**src/rtl/shift_add_mult.sv**
```systemverilog
// ============================================================================
// Module   : shift_add_mult
// Purpose  : Sequential unsigned N x N shift-and-add multiplier (IDLE/BUSY/DONE).
//            Optional early exit when the remaining multiplier bits are zero:
//            define SHIFT_ADD_MULT_SKIP_ZERO_EN.
// Revision : 1.0
// ============================================================================
`timescale 1ns/1ps
`default_nettype none

module shift_add_mult #(
    parameter int N = 4
) (
    input  logic           clk,
    input  logic           rst_n,
    input  logic           start,
    input  logic [N-1:0]   A,
    input  logic [N-1:0]   B,
    output logic           ready,
    output logic           done,
    output logic [2*N-1:0] P
);

    localparam int SW = $clog2(N + 1);
    localparam logic [SW-1:0] LAST_STEP = SW'(N - 1);

    typedef enum logic [1:0] {
        IDLE = 2'd0,
        BUSY = 2'd1,
        DONE = 2'd2
    } state_t;

    state_t           state_q, state_d;
    logic [2*N-1:0]   acc_q, acc_d;
    logic [2*N-1:0]   mcand_q, mcand_d;
    logic [N-1:0]     mplier_q, mplier_d;
    logic [SW-1:0]    step_q, step_d;
    logic [2*N-1:0]   p_q, p_d;

    logic [2*N-1:0]   acc_sum;
    logic [N-1:0]     mplier_shr;
    logic             finish;

    assign acc_sum    = acc_q + (mplier_q[0] ? mcand_q : {(2*N){1'b0}});
    assign mplier_shr = mplier_q >> 1;

`ifdef SHIFT_ADD_MULT_SKIP_ZERO_EN
    // Once no set multiplier bits remain, further steps cannot change acc.
    assign finish = (step_q == LAST_STEP) || (mplier_shr == {N{1'b0}});
`else
    assign finish = (step_q == LAST_STEP);
`endif

    always_comb begin
        state_d  = state_q;
        acc_d    = acc_q;
        mcand_d  = mcand_q;
        mplier_d = mplier_q;
        step_d   = step_q;
        p_d      = p_q;
        case (state_q)
            IDLE, DONE: begin
                if (start) begin
                    mcand_d  = {{N{1'b0}}, A};
                    mplier_d = B;
                    acc_d    = {(2*N){1'b0}};
                    step_d   = {SW{1'b0}};
                    state_d  = BUSY;
                end
            end
            BUSY: begin
                acc_d    = acc_sum;
                mcand_d  = mcand_q << 1;
                mplier_d = mplier_shr;
                step_d   = step_q + 1'b1;
                if (finish) begin
                    p_d     = acc_sum;
                    state_d = DONE;
                end
            end
            default: state_d = IDLE;
        endcase
    end

    always_ff @(posedge clk or negedge rst_n) begin
        if (!rst_n) begin
            state_q  <= IDLE;
            acc_q    <= {(2*N){1'b0}};
            mcand_q  <= {(2*N){1'b0}};
            mplier_q <= {N{1'b0}};
            step_q   <= {SW{1'b0}};
            p_q      <= {(2*N){1'b0}};
        end else begin
            state_q  <= state_d;
            acc_q    <= acc_d;
            mcand_q  <= mcand_d;
            mplier_q <= mplier_d;
            step_q   <= step_d;
            p_q      <= p_d;
        end
    end

    assign ready = (state_q != BUSY);
    assign done  = (state_q == DONE);
    assign P     = p_q;

endmodule

`default_nettype wire

```
**config.mk**
```make
export PLATFORM = asap7
export DESIGN_NAME = shift_add_mult
export DESIGN_NICKNAME = d
export VERILOG_FILES = /design/src/rtl/shift_add_mult.sv
export SDC_FILE = /design/constraint.sdc
export NUM_CORES = 1
export LEC_CHECK = 0
export BUFFER_PORTS_ARGS = -buffer_cell BUFx2_ASAP7_75t_R
export CORE_MARGIN = 1
export CORE_UTILIZATION = 45
export CORNER = WC
export DETAILED_ROUTE_END_ITERATION = 8
export HOLD_SLACK_MARGIN = 12.0
export PLACE_DENSITY_LB_ADDON = 0.12
export SYNTH_ARGS = -nofsm -noshare
export SYNTH_HDL_FRONTEND = slang
export SYNTH_SLANG_ARGS = --single-unit
```
**constraint.sdc**
```tcl
# times in ps, capacitances in fF
create_clock -name clk -period 796 [get_ports clk]
set_clock_uncertainty 20 [all_clocks]
set_input_delay 159.2 -clock clk [delete_from_list [all_inputs] [get_ports clk]]
set_output_delay 159.2 -clock clk [all_outputs]
set_load 2 [all_outputs]
```
# Word level (Yosys, flattened, before mapping)
# Index checks and enable logic that the tools add are counted.
[word_totals]
elab_cells = 32
inputBits = 11
output_inout_bits = 10
regBits = 33
[classes]
n_reduce_logical = 6
mux = 12
add_sub_neg = 2
eq_ne = 6
[ops]
columns = ["op", "count"]
rows = [
  ["$pmux W8 S2", 2],
  ["$mux W8", 3],
  ["$add A8 B8 Y8", 1],
  ["$pmux W4 S2", 1],
  ["$pmux W3 S2", 1],
  ["$reduce_and A2 Y1", 3],
  ["$mux W2", 2],
  ["$mux W4", 1],
  ["$ne A2 B2 Y1 const B", 2],
  ["$pmux W2 S2", 1],
  ["$add A3 B1 Y3 const B", 1],
  ["$eq A3 B2 Y1 const B", 1],
  ["$mux W3", 1],
  ["$eq A2 B1 Y1 const B", 1],
  ["$eq A2 B2 Y1 const B", 1],
  ["$logic_not A2 Y1", 1],
  ["$ne A2 B1 Y1 const B", 1],
  ["$reduce_bool A2 Y1", 1],
  ["$reduce_or A2 Y1", 1],
]

# Depth between registers and ports, before layout
# Gate-level depths: netlist (run 1).
[logic_depth]
ltp_word = 4
ltp_mapped = 12
mapped_depth_nobuf = 9

# Least setup slack after synthesis (run 1)
# Ideal clock, no wire load.
[synth_path]
path_kind = "flip-flop to flip-flop"
startpoint = "register mplier_q[0]"
endpoint = "register acc_q[6]"
t_arrival_ps = 570.9
setup_ps = 10.9
n_path_buf = 3
stages_incl_launch_ff = 13
slack_ps = 194.2
required_time_ps = 765.1
cell_sequence = "DFFASRHQNx1 > BUFx6f > BUFx2 > OR3x1 > FAx1 > INVx1 > AO21x1 > AO21x1 > OA21x2 > OA22x2 > XNOR2x1 > AO32x1 > BUFx3"
[synth_via]
elab_chain_cells = 3
[synth_rtl]
columns = ["item", "line_no", "text"]
rows = [
  ["start, declared", "36", "logic [N-1:0] mplier_q, mplier_d;"],
  ["start signal, assigned", "90", "mplier_q <= {N{1'b0}};"],
  ["start signal, assigned", "97", "mplier_q <= mplier_d;"],
  ["$mux W8", "44", "assign acc_sum = acc_q + (mplier_q[0] ? mcand_q : {(2*N){1'b0}});"],
  ["$add A8 B8 Y8", "44", ""],
  ["$pmux W8 S2", "61", "case (state_q)"],
  ["end signal, assigned", "88", "acc_q <= {(2*N){1'b0}};"],
  ["end, declared", "34", "logic [2*N-1:0] acc_q, acc_d;"],
]
# No other way between the ends.
# A chain may end at the register's enable or synchronous reset.

# Final worst setup path (run 1)
[layout_path]
startpoint = "register state_q[1]"
endpoint = "output ready"
[layout_via]
elab_chain_cells = 1
[layout_rtl]
columns = ["item", "line_no", "text"]
rows = [
  ["start, declared", "33", "state_t state_q, state_d;"],
  ["start signal, assigned", "94", "state_q <= state_d;"],
  ["$ne A2 B1 Y1", "103", "assign ready = (state_q != BUSY);"],
  ["end, declared", "19", "output logic ready,"],
]
# No other way between the ends.

==> results of run 1 <==
## stage by stage
stage                     cell area [µm²]  setup slack, ps  power, W
after floorplan                      31.1              194  0.000192
after global placement               32.0              275  0.000193
after detailed placement             32.0              270  0.000193
after CTS                            32.7              229  0.000216
after global routing                 32.7              211  0.000224
final                                32.7              226  0.000215
## how the worst min path moves through the flow
stage / from / endpoint / slack [ps] / cells past startpoint
global route: mcand_q[7] / mcand_q[7] / 73 / 1
detailed placement: mcand_q[7] / mcand_q[7] / 69 / 1
global placement: mcand_q[7] / mcand_q[7] / 66 / 1
floorplan: mcand_q[7] / mcand_q[7] / 62 / 1
CTS: mcand_q[7] / mcand_q[7] / 68 / 1
finish: mcand_q[7] / mcand_q[7] / 69 / 1
## logic make-up (layout without fill, tap and decap cells)
family | count (synthesis) | count (layout) | synth area share
AO/OA/AOI/OAI | 59 | 59 | 0.217
XOR/XNOR | 15 | 15 | 0.0835
adder cells (fa/ha/maj) | 5 | 5 | 0.0246
buffers and inverters | 54 | 60 | 0.123
flip-flops | 33 | 33 | 0.422
other | 1 | 33 | 0.00147
AND/OR/NAND/NOR | 42 | 42 | 0.128
## cell type report
cell class	count	area, µm²	share of cell area
clock buffer	7	0.612	0.0187
clock inverter	1	0.0729	0.00223
inverter	31	1.41	0.0432
multi-input combinational	121	13.5	0.411
sequential	33	12.5	0.382
tap	58	1.69	0.0517
tie	33	1.44	0.0441
timing repair buffer	21	1.53	0.0468
## power by group through the flow
stage	clock network, W	logic (W)	registers, W
6_report	0.0000225	0.000110	0.0000830
5_1_grt	0.0000244	0.000115	0.0000848
4_1_cts	0.0000232	0.000110	0.0000829
3_5_place_dp	0	0.000109	0.0000841
3_3_place_gp	0	0.000109	0.0000840
2_1_floorplan	0	0.000117	0.0000749
## per-layer routing
layer	track usage	part of all wire
M5	0.0216	0.030
M3	0.125	0.49
M7	0	0
M4	0.0288	0.086
M6	0	0
M2	0.140	0.40
## cells in the final DEF, fill, tap and decap left out
cell and n:
INVx1 29, DFFASRHQNx1 33, AND2x4 1, AND4x1 1, OAI22x1 3, INVx2 1
OA22x2 3, OR3x1 7, BUFx2 27, INVx3 1, NOR2x1 6, OR2x4 1
INVx4 1, TIEHIx1 33, BUFx8 1, MAJx2 4, AND2x2 5, AO32x1 15
OR2x2 8, AO21x1 19, XOR2x2 1, FAx1 1, OR4x1 2, AOI21x1 2
XNOR2x2 9, AO221x1 3, XNOR2x1 5, OA21x2 10, OAI21x1 3, AND3x1 3
NAND2x1 8, OA211x2 1
## registers in the layout, summed over array words and instances, names as in the netlist
signal	cells
state_q	2
mcand_q	8
P	8
mplier_q	4
step_q	3
acc_q	8
==> results.ini, run 1 <==
[clocking]
post_cts_resize_count=0
postCtsSetupRepairBufs=0
clk_latency_ps=77
clkTransAtPathRegs_ps=49
cts_tree=built
root_buffer=BUFx2
htree_levels=2
cts_max_path_buffers=2
cts_sinks=33
cts_buffers=5
cts_hold_buf=0

[setup_path]
worst-setup-path-type=reg2out
worstSetupStartpointType=flop
r2r_cells=9
cp-startpoint=state_q[1]
rr_endpoint=acc_q[6]
crit_path_end_kind=output port
cp.depth=3
slowest_delay_ps=171
crit_chain=AND2x4 -> INVx4 -> BUFx2
r2r_start=mplier_q[0]
crit_end=ready
crit_buf_inv=2
critPathRequiredTime_ps=617
path_max_fanout=15
path_delay_family=flip-flops
r2r_slack_ps=259
crit_arrival_ps=390
crit_slowest_cell=DFFASRHQNx1

[sta]
rsz0062_at_grt=no
period_share=0.716
timing.setup.tns_ps=0
maxSlewHeadroom=0.311
finalHoldViolCount=0
fmax_mhz=1760
slew_viol_final=0
hold-worst-slack_ps=69.0
worst_pin_slew_ps=221
finalSetupViolations=0
period_minus_slack_ps=570

[pwr]
power.density_nw_per_um2=6580
power_frac_comb=0.510
irDropWorstVdd_mv=1.11
p_leak_nw=288
seqPwrFrac=0.385
switching_power_w=0.0000871
netSwitchingFraction=0.404
intPower_w=0.000128
p_clk_frac=0.105

[synthesis]
yosysSeqAreaShare=0.422
ys_top_cells_by_area=DFFASRHQNx1 (42%), AO32x1 (5.9%), AO21x1 (5.6%), XNOR2x2 (4.9%), INVx1 (4.3%)
synth_async_sr_flop_share=1.00
yosys.area.top_type=DFFASRHQNx1
ys_ff_latch=33
yosysWarnings=1
syn_area_per_cell_um2=0.142
yosys_most_used_dff=DFFASRHQNx1
synth_area_um2=29.7
netlist_instances=209
synth_common_cells=DFFASRHQNx1 (33), INVx1 (29), AO21x1 (19)
yosysMostFrequentCell=DFFASRHQNx1
synth_cell_types=34
synth_top_area_share=0.422

[drt]
totalWireLength_um=501
ant_nets=0
viasPerCell=6.34
vias=1933
dr_wl_m4_um=43
wl_m3_um=243
initialDrtViolationCount=36
firstDrtPassIters=4
drc=0
drt-wirelength-per-cell_um=1.64
m2Wirelength_um=198

[die]
die-area_um2=102
coreArea_um2=63.0
rows=29
boundaryPins=21
die_w_um=10.1
start_util=0.471
die_h_um=10.1

[placed_design]
dpl.hpwl_um=354
place_congestion=0.526
dp.cells=297
port_buffers=20

[flow_run]
drv_cap=0

[cells_and_area]
layout.cells.non_filler=305
drive_gt1_frac=0.300
area_growth_pct=10.3
antenna_cells=0
fin_util=0.520
fin_nets=258
n_fill_cell=362

[global_routing]
grt_pass1_vias=1756
grt_max_degree=34
grt_pass1_wl_um=815
grt_use_total=0.0642
grt_remaining_overflow=0

[outcome]
status=finished, final reports clean

[hold_path]
hp-class=reg2reg

No activity file was read; power rests on OpenSTA's default activity.
==> run 2: changes to the inputs <==
- ABC_AREA: not set -> 1
- clock period: 796 -> 470 ps (I/O delays scaled with it)
==> run 2 against run 1 <==
  * Global-route usage down 0.20 points
  * Wire length down 6.6%
  * Via count down 3.2%
  * Clock power up 100%
  * Flip-flop and latch count unchanged
  * Total power up 66%
  * Largest power group unchanged
  * Worst hold slack worse by 47 ps
  * Largest cell class unchanged
  * Area after synthesis down 1.7%
  * Final cell count up 3.3%
  * Critical path depth up 5
==> results.ini, run 2 <==
[setup_path]
worstSetupStartpointType=flop
path_delay_family=buffers and inverters
worst-setup-path-type=reg2reg
crit_path_end_kind=flop
crit_arrival_ps=469
path_max_fanout=14
critPathRequiredTime_ps=496
crit_slowest_cell=DFFASRHQNx1
crit_chain=BUFx6f -> BUFx2 -> NOR3x1 -> OAI21x1 -> INVx1 -> AOI21x1 -> XNOR2x1 -> OAI22x1
slowest_delay_ps=95
crit_buf_inv=3

[sta]
finalSetupViolations=0
worst_pin_slew_ps=220
period_share=0.943
finalHoldViolCount=0
hold-worst-slack_ps=22.0
rsz0062_at_grt=no
timing.setup.tns_ps=0
period_minus_slack_ps=443
maxSlewHeadroom=0.314
fmax_mhz=2260
slew_viol_final=0

[synthesis]
synth_area_um2=29.2
ys_top_cells_by_area=DFFASRHQNx1 (43%), OAI21x1 (5.6%), INVx1 (5.4%), NOR2x1 (5.4%), AOI21x1 (4.0%)
synth_async_sr_flop_share=1.00
netlist_instances=202
yosysMostFrequentCell=INVx1
yosys.area.top_type=DFFASRHQNx1
ys_ff_latch=33
yosysWarnings=1
synth_common_cells=INVx1 (36), DFFASRHQNx1 (33), NOR2x1 (18)
yosysSeqAreaShare=0.429
yosys_most_used_dff=DFFASRHQNx1
syn_area_per_cell_um2=0.144
synth_top_area_share=0.429
synth_cell_types=27

[placed_design]
port_buffers=20
place_congestion=0.528
dp.cells=307
dpl.hpwl_um=353

[die]
coreArea_um2=62.6
die_w_um=10.1
boundaryPins=21
die-area_um2=101
rows=29
start_util=0.466
die_h_um=10.1

[drt]
vias=1871
firstDrtPassIters=2
totalWireLength_um=468
ant_nets=0
dr_wl_m4_um=32
drt-wirelength-per-cell_um=1.49
viasPerCell=5.94
wl_m3_um=234
initialDrtViolationCount=39
m2Wirelength_um=179
drc=0

[clocking]
cts_sinks=33
cts_max_path_buffers=2
htree_levels=2
cts_buffers=5
post_cts_resize_count=0
cts_hold_buf=0
root_buffer=BUFx2
clkTransAtPathRegs_ps=52
cts_tree=built
clk_latency_ps=77
postCtsSetupRepairBufs=0

[global_routing]
grt_use_total=0.0622
grt_max_degree=34
grt_pass1_vias=1790
grt_pass1_wl_um=797
grt_remaining_overflow=0

[pwr]
p_leak_nw=294
power.density_nw_per_um2=10500
irDropWorstVdd_mv=2.22

[flow_run]
drv_cap=0

[cells_and_area]
final_common_cell=INVx1
area_growth_pct=16.6
most-common-layout-cells=INVx1 (35), DFFASRHQNx1 (33), TIEHIx1 (33)
drive_gt1_frac=0.233
fin_nets=268
layout.cells.non_filler=315
antenna_cells=0

[hold_path]
hp-class=in2reg

[outcome]
status=finished, final reports clean

==> run 2: report_power, final <==
part           total [W]  switching (W)  internal [W]
Clock          0.0000454      0.0000231     0.0000222
Combinational   0.000192       0.000111     0.0000812
Sequential      0.000121      0.0000235     0.0000974
Total           0.000358       0.000157      0.000201
==> run 2: cell type report <==
class | instances | area (µm²)
Tap cell | 58 | 1.69
Clock inverter | 1 | 0.102
Inverter | 37 | 1.65
Multi-Input combinational cell | 118 | 13.8
Timing Repair Buffer | 28 | 2.11
Fill cell | 348 | 28.5
Sequential cell | 33 | 12.5
Clock buffer | 7 | 0.744
Tie cell | 33 | 1.44
==> run 2: worst register-to-register path: stages (launching register included) <==
cell         delay, ps
DFFASRHQNx1         95
BUFx6f              48
BUFx2               62
NOR3x1              43
OAI21x1             43
INVx1               25
AOI21x1             26
XNOR2x1             27
OAI22x1             25
==> run 2: per-layer routing <==
layer / vias up / global-route usage / share of wire
M6: 0 / 0 / 0
M1: 722 / - / -
M7: - / 0 / 0
M2: 1044 / 0.134 / 0.38
M5: 0 / 0.0260 / 0.043
M3: 86 / 0.125 / 0.50
M4: 19 / 0.0200 / 0.068
==> run 2: cell families after synthesis <==
logic type,synth area share
AOI/OAI and AO/OA,0.211
and+or+nand+nor,0.193
buffers and inverters,0.0975
DFF,0.429
xor gates and xnor gates,0.0615
adders and majority gates,0.00700
other,0.00150
==> run 2: worst paths after layout <==
kind                             start         end  slack [ps]  cells after the start
max                        mplier_q[0]    acc_q[5]          27                      8
min                               A[0]  mcand_q[0]          22                      2
max reg2reg                mplier_q[0]    acc_q[5]          27                      8
min reg2reg                 mcand_q[7]  mcand_q[7]          69                      1
max in group asynchronous        rst_n  mcand_q[6]         346                      1
min in group asynchronous        rst_n   step_q[2]          29                      1
==> run 2: metrics by stage <==
| stage | utilization | setup WS, ps | power, W | instance area (µm²) |
|---|---|---|---|---|
| after floorplan | - | 6.68 | 0.000295 | 30.7 |
| after global placement | 0.530 | 31.6 | 0.000315 | 33.2 |
| after detailed placement | 0.530 | 30.4 | 0.000316 | 33.2 |
| after CTS | 0.544 | 26.2 | 0.000361 | 34.0 |
| after global routing | 0.544 | 8.47 | 0.000374 | 34.0 |
| final | 0.544 | 26.8 | 0.000358 | 34.0 |
==> run 3: changes to the inputs <==
- BUFFER_PORTS_ARGS: -buffer_cell BUFx2_ASAP7_75t_R -> not set
- DONT_BUFFER_PORTS: not set -> 1
==> run 3 against run 2 <==
  * Largest power group unchanged
  * Utilization is 0.47 points lower
  * First-iteration DRC count rose by 26%
  * Via count decreased by 3.0%
==> results.ini, run 3 (synthesis gave the netlist of run 2 again) <==
[placed_design]
pre_cts_ws_ps=12.9
place_congestion=0.523
port_buffers=0
dpl.hpwl_um=360

[hold_path]
hp-class=in2reg

[drt]
drt-wirelength-per-cell_um=1.53
viasPerCell=5.83
initialDrtViolationCount=49
vias=1814
m2Wirelength_um=175
totalWireLength_um=475
wl_m3_um=246
ant_nets=0
dr_wl_m4_um=34
drc=0
firstDrtPassIters=4

[die]
rows=29
die-area_um2=101
boundaryPins=21
die_w_um=10.1
coreArea_um2=62.6
start_util=0.466
die_h_um=10.1

[global_routing]
use_m2=0.128
grt_remaining_overflow=0
top_usage_layer=M3
use_m3=0.129
grt_pass1_vias=1700
grt_pass1_wl_um=774
grt_max_degree=34
grt_use_total=0.0614
grt.m4_usage=0.0208

[sta]
slew_viol_final=0
finalSetupViolations=0
fmax_mhz=2210
timing.setup.tns_ps=0
worst_pin_slew_ps=219
period_share=0.962
finalHoldViolCount=0
rsz0062_at_grt=no
worst_slack_ps=18.0
hold-worst-slack_ps=25.9
maxSlewHeadroom=0.315
period_minus_slack_ps=452

[setup_path]
cp-startpoint=mplier_q[0]
crit_chain=BUFx10 -> NOR2x2 -> XOR2x2 -> NOR2x2 -> NAND2x2 -> NOR2x1 -> OAI21x1 -> NAND2x1 -> AOI21x1
r2r_cells=9
path_max_fanout=16
cp.depth=9
crit_path_end_kind=flop
critPathRequiredTime_ps=495
path_delay_family=flip-flops
r2r_slack_ps=18
crit_slowest_cell=DFFASRHQNx1
rr_endpoint=P[7]
slowest_delay_ps=117
crit_end=P[7]
worstSetupStartpointType=flop
r2r_start=mplier_q[0]
crit_buf_inv=1
crit_arrival_ps=477
crit_top_cell=NOR2x2
worst-setup-path-type=reg2reg

[clocking]
clk_latency_ps=76
cts_max_path_buffers=2
htree_levels=2
cts_tree=built
clkTransAtPathRegs_ps=47
cts_buffers=5
root_buffer=BUFx2
cts_sinks=33

[pwr]
power.density_nw_per_um2=10400
irDropWorstVdd_mv=2.55
p_leak_nw=287

[cells_and_area]
area_growth_pct=15.6
fin_util=0.539
most-common-layout-cells=DFFASRHQNx1 (33), TIEHIx1 (33), INVx1 (33)
antenna_cells=0
drive_gt1_frac=0.229
fin_nets=264

[outcome]
status=finished, final reports clean

[flow_run]
drv_cap=0

[run 3: cell count changes in the layout (fill, tap and decap cells not counted), sizes merged]
cell and delta:
BUF -4
[run 3: metal layers]
layer	up-vias	part of all wire
M3	76	0.52
M1	715	-
M7	-	0
M6	0	0
M4	18	0.072
M5	0	0.040
M2	1005	0.37
[run 3: where the power goes]
part           leakage (nW)  switching, W  internal, W
Clock                  10.0     0.0000214    0.0000164
Sequential             72.1     0.0000243    0.0000975
Combinational           205      0.000111    0.0000812
[run 3: how the worst min path moves through the flow]
stage / startpoint / endpoint / slack [ps] / cells past startpoint
3_3_place_gp: rst_n / P[0] / 47 / 0
6_report: A[0] / mcand_q[0] / 26 / 2
3_5_place_dp: rst_n / P[1] / 47 / 0
5_1_grt: A[0] / mcand_q[0] / 19 / 2
2_1_floorplan: rst_n / P[0] / 46 / 0
4_1_cts: A[0] / mcand_q[0] / 23 / 2
[run 3: worst register-to-register path, stage delays in order (launching register included)]
cell and delay (ps):
DFFASRHQNx1 117, BUFx10 58, NOR2x2 23, XOR2x2 67
NOR2x2 31, NAND2x2 24, NOR2x1 18, OAI21x1 21
NAND2x1 23, AOI21x1 20
[run 3: metrics by stage]
| step | total power (W) | cells | instance area (µm²) |
|---|---|---|---|
| 2_1_floorplan | 0.000295 | 234 | 30.7 |
| 3_3_place_gp | 0.000303 | 285 | 31.6 |
| 3_5_place_dp | 0.000303 | 285 | 31.6 |
| 4_1_cts | 0.000344 | 303 | 33.0 |
| 5_1_grt | 0.000367 | 311 | 33.7 |
| 6_report | 0.000352 | 311 | 33.7 |
[run 3: layout make-up]
type                            instances  area (µm²)
Clock buffer                            7       0.612
Sequential cell                        33        12.5
Timing Repair Buffer                   24        1.95
Multi-Input combinational cell        118        13.8
Clock inverter                          1      0.0729
Tap cell                               58        1.69
Inverter                               37        1.68
Fill cell                             334        28.8
Tie cell                               33        1.44
[run 3: timing repair]
action,in CTS,in global routing
endpoints found under the hold margin,42,0
gates resized for setup,0,3
setup buffers,0,8
hold buffers,10,0
endpoints found under the setup margin,0,4
